===== src/rtl/wb_swt_master.sv =====
// SWT bridge: takes request words from the DP0 FIFO, runs one Wishbone cycle, returns read data via DP1.
// Optional macro WB_SWT_ERR_REPORT_EN: err/timeout produces a {1, adr, 16'hDEAD} response word.
module wb_swt_master #(
    parameter int GpifWidth       = 32,
    parameter int FifoReadLatency = 2,
    parameter int WbTimeout       = 255
) (
    input  logic                 clk_i,
    input  logic                 rst_n_i,
    input  logic [GpifWidth-1:0] dp0_dt_i,
    input  logic                 dp0_epty_i,
    output logic                 dp0_rd_o,
    output logic [GpifWidth-1:0] dp1_dt_o,
    input  logic                 dp1_full_i,
    output logic                 dp1_wr_o,
    output logic                 wbm_cyc_o,
    output logic                 wbm_stb_o,
    output logic                 wbm_we_o,
    output logic [14:0]          wbm_adr_o,
    output logic [15:0]          wbm_dat_o,
    input  logic [15:0]          wbm_dat_i,
    input  logic                 wbm_ack_i,
    input  logic                 wbm_err_i,
    output logic                 busy_o,
    output logic [15:0]          trans_cnt_o,
    output logic [15:0]          err_cnt_o
);

    typedef enum logic [1:0] {IDLE, FETCH, WB_REQ, RESP} state_t;

    localparam logic [7:0] LatLast = 8'(FifoReadLatency - 1);
    localparam logic [7:0] TmoLast = 8'(WbTimeout - 1);

    state_t               state;
    state_t               state_next;
    logic                 run;
    logic [7:0]           lat_cnt;
    logic [7:0]           tmo_cnt;
    logic [GpifWidth-1:0] req_q;
    logic [GpifWidth-1:0] resp_q;
    logic [15:0]          trans_cnt;
    logic [15:0]          err_cnt;
    logic                 req_we;
    logic [14:0]          req_adr;
    logic [15:0]          req_dat;
    logic                 ack_term;
    logic                 fail_term;

    assign req_we  = req_q[31];
    assign req_adr = req_q[30:16];
    assign req_dat = req_q[15:0];

    // err outranks ack; timeout only when the slave stayed silent for the whole window
    always_comb begin
        ack_term  = 1'b0;
        fail_term = 1'b0;
        if (state == WB_REQ) begin
            ack_term  = !wbm_err_i && wbm_ack_i;
            fail_term = wbm_err_i || (!wbm_ack_i && tmo_cnt == TmoLast);
        end
    end

    always_ff @(posedge clk_i or negedge rst_n_i) begin
        if (!rst_n_i) state <= IDLE;
        else          state <= state_next;
    end

    always_comb begin
        state_next = state;
        dp0_rd_o   = 1'b0;
        dp1_wr_o   = 1'b0;
        case (state)
            IDLE: begin
                // run gates the read strobe until the first edge after reset release
                if (run && !dp0_epty_i) begin
                    dp0_rd_o   = 1'b1;
                    state_next = FETCH;
                end
            end
            FETCH: begin
                if (lat_cnt == LatLast) state_next = WB_REQ;
            end
            WB_REQ: begin
                if (ack_term) begin
                    state_next = req_we ? IDLE : RESP;
                end else if (fail_term) begin
`ifdef WB_SWT_ERR_REPORT_EN
                    state_next = RESP;
`else
                    state_next = IDLE;
`endif
                end
            end
            RESP: begin
                if (!dp1_full_i) begin
                    dp1_wr_o   = 1'b1;
                    state_next = IDLE;
                end
            end
            default: state_next = IDLE;
        endcase
    end

    always_ff @(posedge clk_i or negedge rst_n_i) begin
        if (!rst_n_i) begin
            run       <= 1'b0;
            lat_cnt   <= '0;
            tmo_cnt   <= '0;
            req_q     <= '0;
            resp_q    <= '0;
            trans_cnt <= '0;
            err_cnt   <= '0;
        end else begin
            run     <= 1'b1;
            lat_cnt <= (state == FETCH) ? lat_cnt + 8'd1 : '0;
            tmo_cnt <= (state == WB_REQ) ? tmo_cnt + 8'd1 : '0;
            if (state == FETCH && lat_cnt == LatLast) req_q <= dp0_dt_i;
            if (ack_term && !req_we) resp_q <= {1'b0, req_adr, wbm_dat_i};
`ifdef WB_SWT_ERR_REPORT_EN
            if (fail_term) resp_q <= {1'b1, req_adr, 16'hDEAD};
`endif
            if (ack_term || fail_term) trans_cnt <= trans_cnt + 16'd1;
            if (fail_term && err_cnt != '1) err_cnt <= err_cnt + 16'd1;
        end
    end

    assign wbm_cyc_o   = (state == WB_REQ);
    assign wbm_stb_o   = (state == WB_REQ);
    assign wbm_we_o    = req_we;
    assign wbm_adr_o   = req_adr;
    assign wbm_dat_o   = req_dat;
    assign dp1_dt_o    = resp_q;
    assign busy_o      = (state != IDLE);
    assign trans_cnt_o = trans_cnt;
    assign err_cnt_o   = err_cnt;

endmodule

===== config.mk =====
export PLATFORM = ihp-sg13g2
export DESIGN_NAME = wb_swt_master
export DESIGN_NICKNAME = d
export VERILOG_FILES = /design/src/rtl/wb_swt_master.sv
export SDC_FILE = /design/constraint.sdc
export NUM_CORES = 1
export LEC_CHECK = 0
export BUFFER_PORTS_ARGS = -buffer_cell sg13g2_buf_2
export CORE_MARGIN = 22
export CORE_UTILIZATION = 50
export CTS_CLUSTER_DIAMETER = 120
export DETAILED_ROUTE_END_ITERATION = 6
export HOLD_SLACK_MARGIN = 0.06
export MAX_ROUTING_LAYER = Metal4
export PLACE_DENSITY = 0.83
export SKIP_LAST_GASP = 1
export SLEW_MARGIN = 30
export SYNTH_ARGS = -nofsm -noshare
export SYNTH_HDL_FRONTEND = slang
export SYNTH_SLANG_ARGS = --single-unit

===== constraint.sdc =====
create_clock -name clk_i -period 1.35 [get_ports clk_i]
set_input_delay 0.27 -clock clk_i [delete_from_list [all_inputs] [get_ports clk_i]]
set_output_delay 0.27 -clock clk_i [all_outputs]
set_load 0.01 [all_outputs]

-- After elaboration in Yosys (flattened, before gate mapping)
Cells that the tools add are included.
- $add $sub $neg: 4
- multiply operators: 0
- divide/modulo/power cells: 0
- order comparisons: 0
- eq/ne operators: 10
- shifts and indexed selects: 0
- multiplexer cells: 15
- bitwise logic cells: 0
- reduce and logical (&&, ||, !) cells: 15
- operator list (operator ; number):
    16-bit by 1-bit adder with 16-bit output, second input constant ; 2
    8-bit by 1-bit adder with 8-bit output, second input constant ; 2
    8-bit two-way mux ; 2
    16-bit != test, second input constant ; 1
    2-bit two-way mux ; 6
    8-bit by 1-bit equality test with 1-bit output, second input constant ; 1
    8-bit equality test, second input constant ; 1
    2-bit one-hot mux with 4 select lines ; 1
    1-bit logical AND ; 6
    1-bit two-way mux ; 6
    2-bit != test, second input constant ; 3
    2-bit equality test, second input constant ; 2
    1-bit logical NOT ; 4
    4-bit AND reduction ; 1
    3-bit by 1-bit != test with 1-bit output, second input constant ; 1
    2-bit by 1-bit equality test with 1-bit output, second input constant ; 1
    2-bit logical NOT ; 1
    1-bit logical OR ; 2
    2-bit nonzero test ; 1
- register bits after elaboration: 114
- bits in latches: 0
- RAM bits: 0
- ROM bits: 0
- input port bits: 54
- logic and storage cells: 52
- memories kept: 0

-- Depth between registers and ports, before layout
Gate-level depths: netlist (run 1).
- word-level depth: 7
- depth in mapped cells: 7

-- Least setup slack after synthesis (run 1)
OpenSTA, ideal clock, no wires.
- kind: flip-flop to flip-flop
- from: register tmo_cnt[2]
- to: register err_cnt[14], in the netlist err_cnt_o[14]
- arrival: 1.041 ns
- slack: 0.187 ns
- stages on the path, launching flop included: 6
- buffers on the path: 0
- path through: dfrbpq_1 nand4_1 nor3_2 a21oi_2 nor4_2 mux2_1
- longest elaborated chain between the ends: 5
- RTL lines (item ; RTL line ; source):
    from (decl) ; 38 ; logic [7:0] tmo_cnt;
    from (signal assigned) ; 116 ; tmo_cnt <= (state == WB_REQ) ? tmo_cnt + 8'd1 : '0;
    8-bit equality test ; 59 ; fail_term = wbm_err_i || (!wbm_ack_i && tmo_cnt == TmoLast);
    1-bit logical AND ; 59 ;
    1-bit logical OR ; 59 ;
    1-bit two-way mux ; 57 ; if (state == WB_REQ) begin
    1-bit logical AND ; 123 ; if (fail_term && err_cnt != '1) err_cnt <= err_cnt + 16'd1;
    to (signal assigned) ; 123 ;
    to (decl) ; 42 ; logic [15:0] err_cnt;
Every way passes these cells.
A chain may end at the register's enable or synchronous reset.

-- Worst setup path after layout (run 1)
- from: register tmo_cnt[3]
- to: register err_cnt[14], in the netlist err_cnt_o[14]
The elaborated chain is that of the path after synthesis.

==> results of run 1 <==
-- worst max-delay path, delay by kind of cell, from the launching register on --
kind               cells  cell delay (ns)
AOI/OAI and AO/OA      1             0.15
DFF                    1             0.22
and+or+nand+nor        3             0.62
muxes                  1             0.20
-- power groups by stage --
stage / clock, mW / sequential, mW / combinational (mW)
after floorplan: 0 / 6.75 / 1.03
after global placement: 0 / 6.61 / 2.40
after detailed placement: 0 / 6.67 / 2.46
after CTS: 2.84 / 6.63 / 2.56
after global routing: 3.04 / 6.74 / 2.76
final: 2.83 / 6.63 / 2.55
-- flip-flops by register name, summed over array words and instances (netlist names) --
name / flops
req_q: 32
dp1_dt_o: 31
err_cnt_o: 16
trans_cnt_o: 16
lat_cnt: 8
tmo_cnt: 8
state: 2
run: 1
-- per-layer routing --
| metal | track usage, % | part of all wire, % | up-vias |
|---|---|---|---|
| Metal5 | - | 0 | - |
| Metal4 | 0.293 | 2.3 | 0 |
| Metal3 | 11.3 | 37 | 79 |
| Metal2 | 23.4 | 60 | 1735 |
| Metal1 | - | - | 1959 |
-- cells by family (layout without fill, tap and decap cells) --
kind of cell	Yosys count	after routing	share of synthesized area, %
buffers and inverters	28	327	2.56
xor gates and xnor gates	39	39	6.48
AOI/OAI and AO/OA	16	16	1.95
DFF	114	114	63.9
and+or+nand+nor	105	105	11.2
muxes	66	66	13.7
other	2	2	0.166
-- Yosys cell counts (2+ instances only) --
cell and number:
xor2_1 14, nand4_1 15, nand3_1 10, nand2b_1 5
buf_2 6, inv_1 15, xnor2_1 25, nor4_1 4
a21o_1 4, buf_4 5, nor3_2 2, a21oi_1 6
mux2_1 66, nand2_1 16, dfrbpq_1 114, o21ai_1 2
a22oi_1 3, buf_1 2, nor2_1 24, nor3_1 8
and2_1 10, nor2b_1 2, and4_1 4
-- final cells by class --
class	count	area, sq um
Clock inverter	14	76.2
Tie cell	2	14.5
Timing Repair Buffer	249	2590
Multi-Input combinational cell	226	2910
Inverter	15	81.6
Clock buffer	49	856
Fill cell	703	4850
Sequential cell	114	5580
-- how the worst min path moves through the flow --
stage,endpoint,slack [ns],cells after the start
after floorplan,tmo_cnt[0],0.28,1
after global placement,trans_cnt_o[10],0.28,1
after detailed placement,err_cnt_o[10],0.28,1
after CTS,state[0],0.08,3
after global routing,err_cnt_o[10],0.08,1
final,state[0],0.1,3
-- metrics by stage --
step                instances  area (sq um)
global route              669         12100
finish                    669         12100
CTS                       665         12100
floorplan                 370          8730
global placement          552         10300
detailed placement        552         10300
-- timing repair --
| action | in CTS | in global routing |
|---|---|---|
| hold endpoints to repair | 48 | 0 |
| setup endpoints to repair | 2 | 8 |
| hold buffers | 48 | 0 |
| setup buffers | 2 | 4 |
| cloned | 0 | 0 |
| pin swaps | 0 | 3 |
==> impl_metrics.env, run 1 <==
export IMPL_status="complete, but fails checks"
export IMPL_violations="max-fanout violations"
export IMPL_ir_worst_vdd_v=0.00737
export IMPL_ctsResizeCount=0
export IMPL_ant_nets=0
export IMPL_period_minus_slack_ns=1.30
export IMPL_grt_pass1_wl_microns=29100
export IMPL_maxCapViolations=0
export IMPL_port_buffers=153
export IMPL_dr_wl_metal4_microns=453
export IMPL_antenna_found_initial=0
export IMPL_crit_path_end="err_cnt_o[14]"
export IMPL_syn_avg_cell_area_sq_um=23.6
export IMPL_rows=34
export IMPL_drcViolationCount=0
export IMPL_clkTransAtPathRegs_ns=0.04
export IMPL_initial_utilization_pct=51.5
export IMPL_grt_pass1_vias=3925
export IMPL_path_class="flop to flop"
export IMPL_post_synth_top_area_cell="dfrbpq_1"
export IMPL_syn_inst=370
export IMPL_startpoint_type="flop"
export IMPL_crit_reg2reg_launch="tmo_cnt[3]"
export IMPL_routed_wl_metal3_microns=7330
export IMPL_ys_top_cells_by_area="dfrbpq_1, mux2_1, xnor2_1, xor2_1, nor2_1"
export IMPL_p_per_area_mw_per_mm2=992
export IMPL_clk_path_buf_depth=3
export IMPL_syn_to_final_growth_pct=38.7
export IMPL_drive_above_1_share_pct=32.9
export IMPL_dpl_hpwl_microns=14000
export IMPL_fin_tns_setup_ns=0
export IMPL_crit_start="tmo_cnt[3]"
export IMPL_clock_latency_ns=0.43
export IMPL_hold_path_startpoint="dp0_epty_i"
export IMPL_cts_htree_levels=5
export IMPL_path_max_fanout=5
export IMPL_comb_power_share_pct=21.2
export IMPL_finalCritPeriodShare_pct=96.0
export IMPL_viasPerCell=5.64
export IMPL_clockPowerShare_pct=23.6
export IMPL_boundaryPins=155
export IMPL_worstPathArrival_ns=1.60
export IMPL_gp_congestion=0.701
export IMPL_reg2reg_setup_slack_ns=0.05
export IMPL_finalPower_mw=12.0
export IMPL_relSlewSlack_pct=90.5
export IMPL_wl_microns=19600
export IMPL_synth_top_area_share_pct=63.9
export IMPL_die_area_sq_mm=0.0310
export IMPL_clock_sinks=114
export IMPL_total_leakage_power_nw=410
export IMPL_p_int_mw=9.33
export IMPL_hold_violations=0
export IMPL_finish_net_count=711
export IMPL_firstDrtPassIters=4
export IMPL_cts_buffers=49
export IMPL_worstSetupEndpointType="flop"
export IMPL_worst_pin_slew_ns=0.237
export IMPL_syn_nets=424
export IMPL_dr_total_vias=3773
export IMPL_drv_fanout=1
export IMPL_wl_per_cell_microns=29.3
export IMPL_ys_ff_latch=114
export IMPL_synth_ff_type="dfrbpq_1"
export IMPL_mostFrequentLayoutCell="buf_2"
export IMPL_worstHoldPathType="primary input to flop"
export IMPL_final_cell_mix="buf_2, dfrbpq_1, mux2_1"
export IMPL_cts_root_buf="buf_4"
export IMPL_grt_usage_pct=11.6
export IMPL_final_core_util_pct=71.4
export IMPL_r2r_end="err_cnt_o[14]"
export IMPL_netlist_area_sq_mm=0.00873
export IMPL_die_x_microns=176
export IMPL_drtIter0Drc=135
export IMPL_cp_slowest_cell="dfrbpq_1"
export IMPL_seq_area_frac_synth_pct=63.9
export IMPL_synth_yosys_warnings=1
export IMPL_tap_cell_count=0
export IMPL_grt_max_degree=17
export IMPL_cpPeakStageDelay_ns=0.22
export IMPL_fin_ws_ns=0.0546
export IMPL_insertedDiodeCount=0
export IMPL_cts_tree="done"
export IMPL_drt_metal2_wl_microns=11800
export IMPL_synth_cell_types=31
export IMPL_fmax_ghz=0.772
export IMPL_overflow=0
export IMPL_pwr_share_seq_pct=55.2
export IMPL_power_switching_share_pct=22.4
export IMPL_p_sw_mw=2.69
export IMPL_fp_coreArea_sq_mm=0.0170
export IMPL_pre_cts_ws_ns=0.0924
export IMPL_worst_hold_slack_ns=0.0969
export IMPL_cp_cell_sequence="nand4_1 -> nor3_2 -> a21oi_2 -> nor4_2 -> mux2_1"
export IMPL_clock_skew_ns=0.0117
export IMPL_finalSetupViolations=0
export IMPL_critical_path_required_ns=1.65
export IMPL_finalMaxSlewViolations=0
export IMPL_reg2regPathDepth=5
export IMPL_dieHeight_microns=176
(Power assumes the default switching activity.)
==> inputs of run 2 (changes only) <==
CTS_BUF_LIST = sg13g2_buf_4 sg13g2_buf_8   (was unset)
TNS_END_PERCENT = 30   (was unset)
==> impl_metrics.env, run 2 (same netlist as run 1, synthesis figures left out) <==
export IMPL_status="complete, but fails checks"
export IMPL_violations="max-fanout violations"
export IMPL_ant_nets=0
export IMPL_fmax_ghz=0.772
export IMPL_die_area_sq_mm=0.0310
export IMPL_relSlewSlack_pct=90.7
export IMPL_total_leakage_power_nw=411
export IMPL_clock_skew_ns=0.0117
export IMPL_finalSetupViolations=0
export IMPL_drtIter0Drc=145
export IMPL_dieHeight_microns=176
export IMPL_worstHoldPathType="primary input to flop"
export IMPL_dpl_hpwl_microns=14000
export IMPL_clkTransAtPathRegs_ns=0.04
export IMPL_clk_path_buf_depth=3
export IMPL_ctsResizeCount=0
export IMPL_worst_pin_slew_ns=0.232
export IMPL_critical_path_required_ns=1.65
export IMPL_finalMaxSlewViolations=0
export IMPL_fp_coreArea_sq_mm=0.0170
export IMPL_fin_area_sq_mm=0.0121
export IMPL_grt_pass1_wl_microns=29100
export IMPL_mostFrequentLayoutCell="buf_2"
export IMPL_ir_worst_vdd_v=0.00860
export IMPL_grt_pass1_vias=3925
export IMPL_port_buffers=153
export IMPL_worstPathArrival_ns=1.60
export IMPL_drive_above_1_share_pct=33.0
export IMPL_insertedDiodeCount=0
export IMPL_tap_cell_count=0
export IMPL_largest_reg_flops=32
export IMPL_boundaryPins=155
export IMPL_cts_htree_levels=5
export IMPL_final_cell_mix="buf_2, dfrbpq_1, mux2_1"
export IMPL_finish_net_count=709
export IMPL_regMostFlops="req_q"
export IMPL_antenna_found_initial=0
export IMPL_die_x_microns=176
export IMPL_cts_root_buf="buf_4"
export IMPL_worstSetupEndpointType="flop"
export IMPL_overflow=0
export IMPL_maxCapViolations=0
export IMPL_grt_max_degree=17
export IMPL_cts_tree="done"
export IMPL_finalCritPeriodShare_pct=96.0
export IMPL_dr_total_vias=3760
export IMPL_viasPerCell=5.64
export IMPL_p_per_area_mw_per_mm2=993
export IMPL_worst_hold_slack_ns=0.0968
export IMPL_place_area_sq_mm=0.0103
export IMPL_wl_microns=19500
export IMPL_wl_per_cell_microns=29.3
export IMPL_rsz0062_at_grt="yes"
export IMPL_firstDrtPassIters=4
export IMPL_rows=34
export IMPL_syn_to_final_growth_pct=38.6
export IMPL_initial_utilization_pct=51.5
export IMPL_drcViolationCount=0
export IMPL_gp_congestion=0.701
export IMPL_drv_fanout=1
export IMPL_path_max_fanout=5
export IMPL_cts_buffers=49
export IMPL_hold_violations=0
export IMPL_path_class="flop to flop"
export IMPL_startpoint_type="flop"
export IMPL_grt_usage_pct=11.6
export IMPL_period_minus_slack_ns=1.30
export IMPL_clock_latency_ns=0.43
export IMPL_clock_sinks=114
run 2: changes by cell type in the layout (fill, tap and decap cells not counted):
| cell | change |
|---|---|
| buf_1 | -2 |
run 2: timing repair:
item	in CTS	in global routing
setup buffers	2	2
pin swaps	0	1
setup endpoints to repair	2	8
hold buffers	48	0
hold endpoints to repair	48	0
run 2: metal layers:
layer   global-route usage, %  routed length [microns]  vias up
Metal1                      -                        -     1955
Metal2                   23.4                    11800     1732
Metal3                   11.3                     7330       73
Metal4                  0.293                      452        0
Metal5                      -                        0        -
run 2: stage by stage:
stage / setup slack [ns] / setup TNS (ns) / power, mW / instances / util [%]
floorplan: 0.187 / 0 / 7.78 / 370 / -
global placement: 0.122 / 0 / 9.00 / 552 / 61.0
detailed placement: 0.0924 / 0 / 9.13 / 552 / 61.0
CTS: 0.0629 / 0 / 12.0 / 665 / 71.2
global route: -0.0296 / -0.0639 / 12.5 / 667 / 71.3
finish: 0.0545 / 0 / 12.0 / 667 / 71.3
run 2: area by class of cell:
type / instances / area, sq um
timing repair buffer: 247 / 2580
clock buffer: 49 / 856
multi-input combinational: 226 / 2910
clock inverter: 14 / 76.2
fill: 703 / 4860
sequential: 114 / 5580
inverter: 15 / 81.6
tie: 2 / 14.5
run 2: worst paths after layout:
kind / start / end / slack, ns / depth (start not counted)
hold reg to reg: err_cnt_o[10] / err_cnt_o[10] / 0.29 / 1
hold / removal: dp0_epty_i / state[0] / 0.1 / 3
min in group asynchronous: rst_n_i / err_cnt_o[10] / 0.11 / 1
setup / recovery: tmo_cnt[2] / err_cnt_o[14] / 0.05 / 5
max in group asynchronous: rst_n_i / req_q[23] / 0.82 / 3
setup reg to reg: tmo_cnt[2] / err_cnt_o[14] / 0.05 / 5
run 2: report_power, final:
group | switching, mW | total (mW) | internal, mW
Sequential | 0.521 | 6.63 | 6.11
Clock | 1.05 | 2.83 | 1.79
Combinational | 1.12 | 2.55 | 1.44
run 2: critical path, cell delays in order (launching register included):
cell and delay [ns]:
dfrbpq_1 0.23, nand4_1 0.19, nor3_2 0.19, a21oi_2 0.15, nor4_2 0.22, mux2_1 0.20
==> inputs of run 3 (changes only) <==
BUFFER_PORTS_ARGS = -buffer_cell sg13g2_buf_4   (was -buffer_cell sg13g2_buf_2)
SKIP_CTS_REPAIR_TIMING = 1   (was unset)
==> impl_metrics.env, run 3 (same netlist as run 1, synthesis figures left out) <==
export IMPL_critical_path_required_ns=1.08
export IMPL_path_max_fanout=5
export IMPL_fp_coreArea_sq_mm=0.0170
export IMPL_syn_to_final_growth_pct=48.3
export IMPL_overflow=0
export IMPL_finalMaxSlewViolations=0
export IMPL_final_cell_mix="buf_4, dfrbpq_1, mux2_1"
export IMPL_antenna_found_initial=0
export IMPL_boundaryPins=155
export IMPL_clock_latency_ns=0.43
export IMPL_drtIter0Drc=149
export IMPL_cts_tree="done"
export IMPL_grt_max_degree=17
export IMPL_tap_cell_count=0
export IMPL_insertedDiodeCount=0
export IMPL_violations="max-fanout violations"
export IMPL_grt_pass1_wl_microns=27100
export IMPL_grt_pass1_vias=3793
export IMPL_mostFrequentLayoutCell="buf_4"
export IMPL_rsz0062_at_grt="yes"
export IMPL_port_buffers=153
export IMPL_period_minus_slack_ns=1.31
export IMPL_worstPathArrival_ns=1.04
export IMPL_status="complete, but fails checks"
export IMPL_total_leakage_power_nw=383
export IMPL_hold_violations=0
export IMPL_wl_microns=19700
export IMPL_clock_skew_ns=0.0124
export IMPL_worst_hold_slack_ns=0.161
export IMPL_largest_reg_flops=32
export IMPL_p_per_area_mw_per_mm2=968
export IMPL_dr_total_vias=3730
export IMPL_holdPathStages=4
export IMPL_dieHeight_microns=176
export IMPL_initial_utilization_pct=51.5
export IMPL_die_area_sq_mm=0.0310
export IMPL_instances_no_fill=666
export IMPL_die_x_microns=176
export IMPL_regMostFlops="req_q"
export IMPL_dpl_hpwl_microns=14100
export IMPL_fin_tns_setup_ns=0
export IMPL_reg2regPathDepth=6
export IMPL_finalSetupViolations=0
export IMPL_clkTransAtPathRegs_ns=0.03
export IMPL_relSlewSlack_pct=89.6
export IMPL_ant_nets=0
export IMPL_dp_cells=552
export IMPL_viasPerCell=5.60
export IMPL_drive_above_1_share_pct=34.2
export IMPL_finish_net_count=708
export IMPL_drv_fanout=1
export IMPL_worstHoldPathType="primary input to flop"
export IMPL_grt_usage_pct=10.8
export IMPL_finalPower_mw=12.5
export IMPL_cts_buffers=49
export IMPL_ir_worst_vdd_v=0.0138
export IMPL_rows=34
export IMPL_firstDrtPassIters=4
export IMPL_cts_htree_levels=5
export IMPL_wl_per_cell_microns=29.6
export IMPL_drcViolationCount=0
export IMPL_clk_path_buf_depth=3
export IMPL_cts_root_buf="buf_4"
export IMPL_clock_sinks=114
export IMPL_path_class="flop to output port"
export IMPL_startpoint_type="flop"
export IMPL_maxCapViolations=0
export IMPL_gp_congestion=0.706
export IMPL_final_core_util_pct=76.4
export IMPL_worst_pin_slew_ns=0.260
export IMPL_finalCritPeriodShare_pct=96.9
export IMPL_fmax_ghz=0.765
export IMPL_worstSetupEndpointType="output port"
export IMPL_fillers=626
[run 3: cell type report]
type,count,area [sq um],share of cell area [%]
Sequential cell,114,5590,43.1
Timing Repair Buffer,246,3420,26.4
Multi-Input combinational cell,226,2920,22.5
Clock buffer,49,856,6.61
Inverter,15,81.6,0.630
Clock inverter,14,76.2,0.588
Tie cell,2,14.5,0.112
[run 3: final timing paths]
| kind | start | end | slack, ns |
|---|---|---|---|
| worst min-delay path | dp1_full_i | state[1] | 0.16 |
| max in group asynchronous | rst_n_i | trans_cnt_o[12] | 0.35 |
| worst min register to register | trans_cnt_o[10] | trans_cnt_o[10] | 0.29 |
| worst max register to register | state[0] | err_cnt_o[3] | 0.05 |
| min in group asynchronous | rst_n_i | trans_cnt_o[0] | 0.45 |
| worst max-delay path | state[1] | dp0_rd_o | 0.04 |
[run 3: power breakdown]
group / internal (mW) / switching [mW]
registers: 6.11 / 0.550
logic: 1.93 / 1.13
clock network: 1.79 / 1.03
total: 9.83 / 2.71
[run 3: worst max-delay path: stages (launching register included)]
cell and delay [ns]:
dfrbpq_1 0.22, nor2_1 0.12, inv_1 0.07, nor2_1 0.09
buf_4 0.12
[run 3: layer usage]
| metal | part of all wire, % | global-route usage (%) | wire, microns | vias up |
|---|---|---|---|---|
| Metal1 | - | - | - | 1957 |
| Metal4 | 2.4 | 0.0732 | 477 | 0 |
| Metal3 | 38 | 11.4 | 7520 | 70 |
| Metal2 | 59 | 20.7 | 11700 | 1703 |
| Metal5 | 0 | - | 0 | - |
[run 3: metrics by stage]
step                worst slack (ns)  area (sq um)
global route                 -0.0456         13000
detailed placement            0.0431         11200
floorplan                      0.187          8730
CTS                           -0.147         12100
global placement               0.104         11200
finish                        0.0423         13000
